===== config.mk =====
export PLATFORM = ihp-sg13g2
export DESIGN_NAME = ram_1r1w_arbiter_flat
export DESIGN_NICKNAME = d
export VERILOG_FILES = /design/src/rtl/ram_1r1w_arbiter_if.sv /design/src/rtl/ram_1r1w_arbiter.sv /design/src/flat_wrapper.sv
export SDC_FILE = /design/constraint.sdc
export NUM_CORES = 1
export LEC_CHECK = 0
export ABC_AREA = 1
export BUFFER_PORTS_ARGS = -buffer_cell sg13g2_buf_2
export CORE_MARGIN = 30
export CORE_UTILIZATION = 40
export CTS_BUF_LIST = sg13g2_buf_4 sg13g2_buf_8
export CTS_CLUSTER_SIZE = 7
export DETAILED_ROUTE_END_ITERATION = 16
export HOLD_SLACK_MARGIN = 0.15
export PLACE_DENSITY = 0.78
export SYNTH_ARGS = -nofsm -noshare
export SYNTH_HDL_FRONTEND = slang
export SYNTH_SLANG_ARGS = --single-unit

===== constraint.sdc =====
create_clock -name clk -period 1.37 [get_ports clk]
set_clock_uncertainty 0.2 [all_clocks]
set_input_delay 0.2055 -clock clk [delete_from_list [all_inputs] [get_ports clk]]
set_output_delay 0.2055 -clock clk [all_outputs]
set_load 0.01 [all_outputs]

===== src/rtl/ram_1r1w_arbiter_if.sv =====
`default_nettype none
// ============================================================================
// Module  : ram_1r1w_arbiter_if
// Brief   : Client request/response bundle plus RAM-side port for the arbiter.
// Revision: 1.0 - initial release
// ============================================================================
interface ram_1r1w_arbiter_if #(
   parameter int AW = 10,
   parameter int DW = 16
);
   logic [1:0]      wr_valid;
   logic [1:0]      wr_ready;
   logic [2*AW-1:0] wr_addr;
   logic [2*DW-1:0] wr_data;
   logic [1:0]      rd_valid;
   logic [1:0]      rd_ready;
   logic [2*AW-1:0] rd_addr;
   logic [1:0]      rsp_valid;
   logic [DW-1:0]   rsp_data;
   logic            ram_ena;
   logic [AW-1:0]   ram_addra;
   logic [DW-1:0]   ram_dia;
   logic            ram_enb;
   logic [AW-1:0]   ram_addrb;
   logic [DW-1:0]   ram_dob;

   // Clients plus the RAM instance on one side.
   modport master (
      output wr_valid, wr_addr, wr_data, rd_valid, rd_addr, ram_dob,
      input  wr_ready, rd_ready, rsp_valid, rsp_data,
      input  ram_ena, ram_addra, ram_dia, ram_enb, ram_addrb
   );

   // The arbiter itself.
   modport slave (
      input  wr_valid, wr_addr, wr_data, rd_valid, rd_addr, ram_dob,
      output wr_ready, rd_ready, rsp_valid, rsp_data,
      output ram_ena, ram_addra, ram_dia, ram_enb, ram_addrb
   );
endinterface
`default_nettype wire


===== src/rtl/ram_1r1w_arbiter.sv =====
`default_nettype none
// ============================================================================
// Module  : ram_1r1w_arbiter
// Brief   : Two-client round-robin arbiter for a 1R1W RAM with tagged reads.
// Revision: 1.0 - initial release
// ============================================================================
module ram_1r1w_arbiter #(
   parameter int AW     = 10,
   parameter int DW     = 16,
   parameter int BYPASS = 1
) (
   input  logic               clk,
   input  logic               rst,
   ram_1r1w_arbiter_if.slave  bus
);
   localparam bit c_bypass_en = (BYPASS != 0);

   logic          r_wptr;
   logic          r_rptr;
   logic [1:0]    r_rsp_tag;
   logic          r_byp_sel;
   logic [DW-1:0] r_byp_data;

   logic [1:0]    w_wr_gnt;
   logic [1:0]    w_rd_gnt;
   logic          w_coll;

   // Grants are gated by rst so nothing is accepted during a reset cycle.
   always_comb begin
      w_wr_gnt = 2'b00;
      w_rd_gnt = 2'b00;
      if (!rst) begin
         w_wr_gnt[0] = bus.wr_valid[0] & (~bus.wr_valid[1] | ~r_wptr);
         w_wr_gnt[1] = bus.wr_valid[1] & (~bus.wr_valid[0] |  r_wptr);
         w_rd_gnt[0] = bus.rd_valid[0] & (~bus.rd_valid[1] | ~r_rptr);
         w_rd_gnt[1] = bus.rd_valid[1] & (~bus.rd_valid[0] |  r_rptr);
      end
   end

   assign bus.wr_ready = w_wr_gnt;
   assign bus.rd_ready = w_rd_gnt;
   assign bus.ram_ena  = |(bus.wr_valid & w_wr_gnt);
   assign bus.ram_enb  = |(bus.rd_valid & w_rd_gnt);

   always_comb begin
      bus.ram_addra = '0;
      bus.ram_dia   = '0;
      bus.ram_addrb = '0;
      if (w_wr_gnt[0]) begin
         bus.ram_addra = bus.wr_addr[0 +: AW];
         bus.ram_dia   = bus.wr_data[0 +: DW];
      end else if (w_wr_gnt[1]) begin
         bus.ram_addra = bus.wr_addr[AW +: AW];
         bus.ram_dia   = bus.wr_data[DW +: DW];
      end
      if (w_rd_gnt[0]) begin
         bus.ram_addrb = bus.rd_addr[0 +: AW];
      end else if (w_rd_gnt[1]) begin
         bus.ram_addrb = bus.rd_addr[AW +: AW];
      end
   end

   assign w_coll = bus.ram_ena & bus.ram_enb & (bus.ram_addra == bus.ram_addrb);

   always_ff @(posedge clk) begin
      if (rst) begin
         r_wptr     <= 1'b0;
         r_rptr     <= 1'b0;
         r_rsp_tag  <= 2'b00;
         r_byp_sel  <= 1'b0;
         r_byp_data <= '0;
      end else begin
         if (&bus.wr_valid) r_wptr <= ~r_wptr;
         if (&bus.rd_valid) r_rptr <= ~r_rptr;
         r_rsp_tag  <= w_rd_gnt;
         r_byp_sel  <= c_bypass_en & w_coll;
         r_byp_data <= bus.ram_dia;
      end
   end

   // Response lines up with the RAM's one-cycle registered read.
   assign bus.rsp_valid = r_rsp_tag;
   assign bus.rsp_data  = r_byp_sel ? r_byp_data : bus.ram_dob;
endmodule
`default_nettype wire


===== src/flat_wrapper.sv =====
// flat-port wrapper written by rule: the top's interface ports become plain ports
module ram_1r1w_arbiter_flat 
#(
   parameter int AW     = 10,
   parameter int DW     = 16,
   parameter int BYPASS = 1
)
  (clk, rst, bus_wr_valid, bus_wr_addr, bus_wr_data, bus_rd_valid, bus_rd_addr, bus_ram_dob, bus_wr_ready, bus_rd_ready, bus_rsp_valid, bus_rsp_data, bus_ram_ena, bus_ram_addra, bus_ram_dia, bus_ram_enb, bus_ram_addrb);
  ram_1r1w_arbiter_if #(.AW(AW), .DW(DW)) bus_i ();
  input  logic clk;
  input  logic rst;
  input wire logic [$bits(bus_i.wr_valid)-1:0] bus_wr_valid;
  input wire logic [$bits(bus_i.wr_addr)-1:0] bus_wr_addr;
  input wire logic [$bits(bus_i.wr_data)-1:0] bus_wr_data;
  input wire logic [$bits(bus_i.rd_valid)-1:0] bus_rd_valid;
  input wire logic [$bits(bus_i.rd_addr)-1:0] bus_rd_addr;
  input wire logic [$bits(bus_i.ram_dob)-1:0] bus_ram_dob;
  output wire logic [$bits(bus_i.wr_ready)-1:0] bus_wr_ready;
  output wire logic [$bits(bus_i.rd_ready)-1:0] bus_rd_ready;
  output wire logic [$bits(bus_i.rsp_valid)-1:0] bus_rsp_valid;
  output wire logic [$bits(bus_i.rsp_data)-1:0] bus_rsp_data;
  output wire logic [$bits(bus_i.ram_ena)-1:0] bus_ram_ena;
  output wire logic [$bits(bus_i.ram_addra)-1:0] bus_ram_addra;
  output wire logic [$bits(bus_i.ram_dia)-1:0] bus_ram_dia;
  output wire logic [$bits(bus_i.ram_enb)-1:0] bus_ram_enb;
  output wire logic [$bits(bus_i.ram_addrb)-1:0] bus_ram_addrb;
  assign bus_i.wr_valid = bus_wr_valid;
  assign bus_i.wr_addr = bus_wr_addr;
  assign bus_i.wr_data = bus_wr_data;
  assign bus_i.rd_valid = bus_rd_valid;
  assign bus_i.rd_addr = bus_rd_addr;
  assign bus_i.ram_dob = bus_ram_dob;
  assign bus_wr_ready = bus_i.wr_ready;
  assign bus_rd_ready = bus_i.rd_ready;
  assign bus_rsp_valid = bus_i.rsp_valid;
  assign bus_rsp_data = bus_i.rsp_data;
  assign bus_ram_ena = bus_i.ram_ena;
  assign bus_ram_addra = bus_i.ram_addra;
  assign bus_ram_dia = bus_i.ram_dia;
  assign bus_ram_enb = bus_i.ram_enb;
  assign bus_ram_addrb = bus_i.ram_addrb;
  ram_1r1w_arbiter #(.AW(AW), .DW(DW), .BYPASS(BYPASS)) u_core (.clk(clk), .rst(rst), .bus(bus_i));
endmodule

==> results.cfg, run 1 <==
[clocking]
clock-root-buffer = buf_4
clk_pin_slew_ps = 50
htreeDepth = 2
cts_sinks = 21
cts_tree = built
clk_latency_ps = 190
cts_buffer_depth = 2
numCtsBuffers = 5

[routing]
via_count = 2570
wl_metal4_um = 399
wl_metal2_mm = 7.15
wl_per_cell_um = 25.8
totalWireLength_mm = 13.6
drtIter0Drc = 171
via_per_inst = 4.86
first_pass_iters = 4
drtAntennaViolNets = 0
drc_errors = 0
metal3WireLength_mm = 6.10

[setup_path]
slowest_delay_ps = 210
startpoint_type = register
crit_arrival_ps = 960
worst-path-stages = 6
cp_max_fo = 4
cp_num_buf_inv = 3
startpoint = u_core.r_rptr
critPathCaptureType = output port
r2r-start = u_core.r_rptr
path_common_cell = nand2_2
crit_chain = inv_2 -> nand2_2 -> nand2_2 -> buf_8 -> o21ai_1 -> buf_2
ff2ff_path_depth = 12
cp_slowest_cell = dfrbpq_2
criticalPathCategory = register to output port
cpLargestDelayFamily = buffers and inverters
critical_path_required_ps = 960

[placement]
place.detailed.hpwl_mm = 10.7
port_buffers = 153
gp_congestion = 0.623
pre_cts_ws_ps = -62.1

[floorplan]
die_h_um = 149
core.rowCount = 23
nWellTaps = 0
die-area_um2 = 22100
coreArea_um2 = 7640
die_x_um = 149
initial_core_util_pct = 41.0
ios = 154

[power_and_ir_drop]
power_leakage_nw = 156
pwr_density_cell_nw_per_um2 = 287
switching_share_pct = 23.5
pwr-share-clk_pct = 17.0
internal_power_mw = 1.32
p_seq_share_pct = 51.1
p_sw_mw = 0.404
pwr-share-comb_pct = 31.9
ir_drop_uv = 2240
power.total_mw = 1.72

[finish]
diodes = 0
final_cell_mix = 160 x buf_2, 46 x inv_1, 42 x nand2_1, 42 x o21ai_1, 38 x dlygate4sd3_1
syn2layout_area_growth_pct = 91.5
layout-drive-gt1-share_pct = 38.4
utilization_pct = 78.6
layout_commonest_cell = buf_2
fin_nets = 622
nFillCells = 361

[yosys]
ys_seq_elements = 21
synth-seq-area-share_pct = 32.8
syn_inst = 267
synth_area_leaders = dfrbpq_1 33%, o21ai_1 12%, nand2_1 12%
ys_types = 21
ys_warn_count = 1
synth_top_area_share_pct = 32.8
syn-cell-area_um2 = 3130
yosysTopAreaCell = dfrbpq_1
syn_area_per_cell_um2 = 11.7

[timing]
hold_viol = 0
max_freq_mhz = 734
min_period_ps = 1360
worst_pin_slew_ps = 153
final-max-slew-violation-count = 0
setup_viol = 0
post-route-period-util_pct = 99.4
rsz0062_at_grt = yes
setup_ws_ps = 8.24
fanout_violations = 0
setup_tns_ps = 0
max_slew_margin_pct = 93.9
worst_hold_slack_ps = 164

[min_path]
min_path_type = primary input to register
hp-start = bus_rd_valid[0]
hold_depth = 5

[status]
status = finished, final reports clean

[global_route]
grt_pass1_wl_mm = 18.3
grt_use_total_pct = 7.73
grt_max_degree = 9
grt.overflow.total = 0
grt_pass1_vias = 2545
antenna_found_initial = 0

[run]
drv_cap = 0
-- flip-flops by register name, summed over array words and instances, names as in the netlist --
signal,cells
u_core.bus.rsp_valid,2
u_core.r_byp_data,16
u_core.r_byp_sel,1
u_core.r_rptr,1
u_core.r_wptr,1
-- power groups by stage --
stage                     registers (mW)  clock network [mW]  logic, mW
after global placement             0.887                   0      0.415
after floorplan                    0.885                   0      0.184
after detailed placement           0.888                   0      0.423
after CTS                          0.878               0.303      0.507
final                              0.879               0.292      0.549
after global routing               0.880               0.322      0.595
-- final timing paths --
path                 endpoint  slack (ps)
max          bus_ram_addrb[3]           8
min             u_core.r_rptr         160
max reg2reg  u_core.r_byp_sel          40
min reg2reg     u_core.r_rptr         280
-- stage by stage --
step	instances	cell area (um^2)
finish	529	6000
global route	529	6000
global placement	464	4940
CTS	516	5750
detailed placement	464	4940
floorplan	287	3280
-- routing by layer --
layer   vias to the layer above  GRT usage, %  share of wire [%]
Metal1                     1365             -                  -
Metal2                     1121          18.8                 52
Metal3                       84          12.6                 45
Metal4                        0         0.123                2.9
Metal5                        -             0                  0
-- final cells by class --
cell class              count  area, um^2  area share (%)
repair buffers            246        2680            44.7
flip-flops and latches     21        1030            17.2
clock buffers               5        72.6            1.21
tie cells                  21         152            2.54
inverters                  47         267            4.45
multi-input cells         186        1780            29.6
clock inverters             3        16.3           0.272
-- worst min-delay path: stages --
cell	delay, ps
buf_2	60
inv_1	40
buf_1	80
nor3_1	100
nor3_1	50
-- synthesized netlist by cell type --
| library cell | instances |
|---|---|
| a21oi_1 | 5 |
| buf_1 | 7 |
| buf_2 | 4 |
| buf_4 | 1 |
| dfrbpq_1 | 21 |
| inv_1 | 46 |
| inv_4 | 1 |
| mux2_1 | 16 |
| nand2_1 | 52 |
| nand2_2 | 3 |
| nand2b_1 | 1 |
| nand3_1 | 31 |
| nor2_1 | 20 |
| nor2_2 | 2 |
| nor2b_1 | 6 |
| nor3_1 | 4 |
| nor3_2 | 1 |
| o21ai_1 | 42 |
| tiehi | 1 |
| xnor2_1 | 2 |
| xor2_1 | 1 |
-- cell families (layout without fill, tap and decap cells) --
group	count (synthesis)	after routing	share of synthesized area, %
XOR/XNOR	3	3	1.39
AND/OR/NAND/NOR	120	120	31.1
AO/OA/AOI/OAI	47	47	13.6
buffers and inverters	59	301	11.6
other	1	21	0.232
flip-flops	21	21	32.8
multiplexers	16	16	9.26
-- what timing repair did --
| action | 4_1_cts | 5_1_grt |
|---|---|---|
| setup endpoints to repair | 27 | 52 |
| setup buffers | 6 | 14 |
| resized for setup | 11 | 22 |
| cloned | 0 | 0 |
| pin swaps | 5 | 15 |
| hold endpoints to repair | 18 | 5 |
| hold buffers | 38 | 5 |
Note: power is estimated with default switching activity, not from simulation.
==> inputs of run 2 (changes only) <==
SETUP_SLACK_MARGIN = 0.02   (was default)
==> results.cfg, run 2 (synthesis results as in run 1) <==
[setup_path]
r2r-end = u_core.r_byp_data[12]
ff2ff_path_depth = 7
critical_path_required_ps = 960
rrSetupSlack_ps = 0
critPathCaptureType = output port
crit_arrival_ps = 980
startpoint_type = register
r2r-start = u_core.r_wptr
path_common_cell = nand2_2
slowest_delay_ps = 220
crit_chain = inv_4 -> nand2_2 -> nand2_2 -> buf_8 -> buf_16 -> buf_1 -> inv_1 -> buf_2
criticalPathCategory = register to output port
cp_max_fo = 5
cp_slowest_cell = dfrbpq_2

[global_route]
grt_use_total_pct = 8.09
grt.overflow.total = 0
antenna_found_initial = 0
grt_pass1_wl_mm = 19.1
grt_max_degree = 9
grt_pass1_vias = 2655

[clocking]
clock-root-buffer = buf_4
cts_buffer_depth = 2
cts_tree = built
clk_latency_ps = 190
clk_pin_slew_ps = 50
numCtsBuffers = 5
htreeDepth = 2
cts_sinks = 21

[placement]
port_buffers = 153
gp_congestion = 0.623
pre_cts_ws_ps = -62.1
place.detailed.hpwl_mm = 10.7

[finish]
diodes = 0
multi_input_area_um2 = 1800
seq_area_um2 = 1030
utilization_pct = 80.7
top_register = u_core.r_byp_data
layout-drive-gt1-share_pct = 38.3
final_cell_mix = 158 x buf_2, 47 x inv_1, 44 x buf_1
largest_reg_flops = 16
layout_commonest_cell = buf_2
syn2layout_area_growth_pct = 96.6
fin_nets = 633
nFillCells = 337

[floorplan]
core.rowCount = 23
coreArea_um2 = 7640
initial_core_util_pct = 41.0
ios = 154
nWellTaps = 0
die_x_um = 149
die-area_um2 = 22100
die_h_um = 149

[run]
drv_cap = 0

[timing]
worst_hold_slack_ps = 159
fanout_violations = 0
rsz0062_at_grt = yes
setup_ws_ps = -16.1
hold_viol = 0
final-max-slew-violation-count = 0
post-route-period-util_pct = 101
max_slew_margin_pct = 93.9
max_freq_mhz = 721
setup_viol = 10
worst_pin_slew_ps = 153
min_period_ps = 1390

[routing]
wl_metal4_um = 580
routed.top_layer = Metal4
drtIter0Drc = 178
totalWireLength_mm = 13.9
first_pass_iters = 4
metal3WireLength_mm = 6.15
wl_per_cell_um = 25.7
via_per_inst = 4.82
drtAntennaViolNets = 0
wl_metal2_mm = 7.17
via_count = 2603
drc_errors = 0

[min_path]
worstHoldEndpoint = u_core.r_rptr
hp-start = bus_rd_valid[0]
hold_depth = 5
min_path_type = primary input to register

[power_and_ir_drop]
pwr_density_cell_nw_per_um2 = 284
ir_drop_uv = 2450
power_leakage_nw = 152

[status]
status = finished with violations
failed_checks = negative setup slack
==> run 2: cell count changes in the layout (fill, tap and decap cells not counted), moves of 2 or more <==
cell	delta
nand2_2	+4
inv_2	-2
buf_8	+4
nand2_1	-4
buf_2	-2
buf_1	+9
==> run 2: worst max-delay path by stage <==
stage | start | cells past startpoint | endpoint
detailed placement | bus_wr_valid[0] | 9 | u_core.r_byp_sel
finish | u_core.r_wptr | 8 | bus_wr_ready[1]
CTS | u_core.r_wptr | 7 | bus_ram_dia[13]
global placement | bus_wr_valid[0] | 9 | u_core.r_byp_sel
floorplan | bus_wr_valid[1] | 8 | u_core.r_byp_sel
global route | u_core.r_wptr | 7 | bus_ram_dia[11]
==> run 2: per-layer routing <==
| metal | global-route usage (%) | up-vias |
|---|---|---|
| Metal5 | 0 | - |
| Metal4 | 0.247 | 0 |
| Metal3 | 12.8 | 81 |
| Metal2 | 20.2 | 1135 |
| Metal1 | - | 1387 |
==> run 2: cell type report <==
| cell class | instances | share of cell area, % |
|---|---|---|
| multi-input combinational | 186 | 29.2 |
| inverter | 47 | 4.36 |
| timing repair buffer | 257 | 45.8 |
| sequential | 21 | 16.8 |
| tie | 21 | 2.47 |
| clock inverter | 3 | 0.265 |
| clock buffer | 5 | 1.18 |
==> run 2: repair_timing <==
| action | in CTS | in global routing |
|---|---|---|
| gates resized for setup | 17 | 26 |
| pin swaps | 11 | 13 |
| endpoints found under the hold margin | 18 | 2 |
| setup buffers | 23 | 10 |
| setup endpoints to repair | 34 | 55 |
| hold buffers | 38 | 2 |
==> run 2: per-stage QoR <==
| step | total power, mW | area [um^2] | setup TNS [ps] | std cells |
|---|---|---|---|---|
| after floorplan | 1.07 | 3280 | 0 | 287 |
| after global placement | 1.30 | 4940 | -59.2 | 464 |
| after detailed placement | 1.31 | 4940 | -145 | 464 |
| after CTS | 1.71 | 5950 | -4.95 | 532 |
| after global routing | 1.82 | 6160 | -1990 | 540 |
| final | 1.75 | 6160 | -99.2 | 540 |
==> run 2: where the power goes <==
group / switching, mW / internal [mW]
clock network: 0.156 / 0.141
logic: 0.251 / 0.319
registers: 0.00895 / 0.870
==> run 2: worst max-delay path: cells and delay by family, from the launching register on <==
family | cells | cell delay, ps
buffers and inverters | 6 | 430
and+or+nand+nor | 2 | 130
DFF | 1 | 220
==> inputs of run 3 (changes only) <==
CORE_MARGIN = default   (was 30)
==> results.cfg, run 3 (synthesis results as in run 1) <==
[status]
status = finished with violations
failed_checks = negative setup slack

[routing]
totalWireLength_mm = 12.0
via_count = 2579
drtIter0Drc = 141
first_pass_iters = 4
wl_per_cell_um = 22.8
drtAntennaViolNets = 0
via_per_inst = 4.90
drc_errors = 0

[global_route]
grt.overflow.total = 0
use_metal3_pct = 15.1
antenna_found_initial = 0
metal4_usage_pct = 0.398
grt_max_degree = 9
use_metal2_pct = 27.7
busiest_layer = Metal2
grt_use_total_pct = 10.4
grt_pass1_vias = 2590
grt_pass1_wl_mm = 17.7

[placement]
port_buffers = 153
place_inst = 463
gp_congestion = 0.621
place.detailed.hpwl_mm = 9.07

[floorplan]
coreArea_um2 = 7640
die-area_um2 = 15300
die_h_um = 124
die_x_um = 124
ios = 154
core.rowCount = 23
nWellTaps = 0
initial_core_util_pct = 41.0

[timing]
final-max-slew-violation-count = 0
rsz0062_at_grt = yes
min_period_ps = 1410
setup_ws_ps = -40.4
max_freq_mhz = 709
worst_pin_slew_ps = 223
setup_viol = 13
setup_tns_ps = -184
post-route-period-util_pct = 103
fanout_violations = 0
hold_viol = 0
max_slew_margin_pct = 91.1

[setup_path]
startpoint = u_core.r_wptr
worst-path-stages = 7
path_common_cell = nand2_2
crit_chain = inv_2 -> nand2_2 -> nand2_2 -> buf_8 -> buf_16 -> o21ai_1 -> buf_2
ff2ff_path_depth = 13
criticalPathCategory = register to output port
rrSetupSlack_ps = 40
r2r-start = u_core.r_wptr
r2r-end = u_core.r_byp_sel
slowest_delay_ps = 210
crit_end = bus_ram_dia[1]
startpoint_type = register
cp_max_fo = 8
crit_arrival_ps = 1000
cp_slowest_cell = dfrbpq_2
critical_path_required_ps = 960
critPathCaptureType = output port
cp_num_buf_inv = 4
cpLargestDelayFamily = buffers and inverters

[clocking]
cts_sinks = 21
cts_tree = built
cts_buffer_depth = 2
numCtsBuffers = 5
clock-root-buffer = buf_4
clk_pin_slew_ps = 50
htreeDepth = 2
clk_latency_ps = 190

[finish]
syn2layout_area_growth_pct = 92.7
fin_nets = 619
largest_reg_flops = 16
seq_area_um2 = 1030
top_register = u_core.r_byp_data
finalNonFillerCells = 526
diodes = 0
final_cell_mix = 158 x buf_2, 47 x inv_1, 43 x nand2_1
layout-drive-gt1-share_pct = 38.4
layout_commonest_cell = buf_2
multi_input_area_um2 = 1780
nFillCells = 343

[power_and_ir_drop]
pwr_density_cell_nw_per_um2 = 286
power_leakage_nw = 157
ir_drop_uv = 5360

[min_path]
min_path_type = primary input to register

[run]
drv_cap = 0
## run 3: cell count changes in the layout (fill, tap and decap cells not counted)
cell / before / now
buf_16: 3 / 2
buf_1: 44 / 29
nor2_1: 19 / 18
buf_4: 7 / 6
buf_8: 12 / 14
dfrbpq_1: 19 / 20
nand2_1: 38 / 43
nor2_2: 3 / 4
dfrbpq_2: 2 / 1
nand2_2: 17 / 12
dlygate4sd3_1: 38 / 39
## run 3: layout make-up
cell class,count,share of cell area (%)
repair buffers,243,45.0
multi-input cells,186,29.5
inverters,47,4.45
tie cells,21,2.52
flip-flops and latches,21,17.1
clock inverters,3,0.270
clock buffers,5,1.20
## run 3: power by group
group | switching, mW | internal, mW | total, mW
Sequential | 0.00877 | 0.870 | 0.879
Clock | 0.157 | 0.141 | 0.299
Combinational | 0.241 | 0.310 | 0.550
Total | 0.407 | 1.32 | 1.73
## run 3: metal layers
metal | share of wire (%) | wire (um)
Metal2 | 56 | 6670
Metal3 | 42 | 4990
Metal4 | 2.9 | 348
Metal5 | 0.017 | 2
## run 3: how the worst min path moves through the flow
stage | end | cells past startpoint | start
after floorplan | u_core.r_rptr | 1 | rst
after global placement | u_core.r_rptr | 2 | u_core.r_rptr
after detailed placement | u_core.r_wptr | 2 | u_core.r_wptr
after CTS | u_core.r_wptr | 5 | bus_wr_valid[0]
after global routing | u_core.r_wptr | 5 | bus_wr_valid[0]
final | u_core.r_wptr | 5 | bus_wr_valid[0]
## run 3: repair_timing
item | CTS | global route
resized for setup | 18 | 18
endpoints found under the setup margin | 29 | 53
hold endpoints to repair | 19 | 3
pin swaps | 12 | 15
setup buffers | 14 | 3
hold buffers | 39 | 3
## run 3: stage by stage
step                      power [mW]  setup WS [ps]  cell area, um^2  hold WS [ps]  utilization (%)
after floorplan                 1.07           56.2             3280          64.2                -
after global placement          1.30          -25.5             4960          95.9             65.0
after detailed placement        1.31          -80.9             4960           106             65.0
after CTS                       1.71          -43.7             5880           151             77.0
after global routing            1.81           -124             6040           166             79.1
final                           1.73          -40.4             6040           158             79.1
## run 3: worst reg2reg max path, delay by kind of cell, from the launching register on
family,cells,stage delay (ps)
and+or+nand+nor,9,500
buffers and inverters,4,300
DFF,1,210
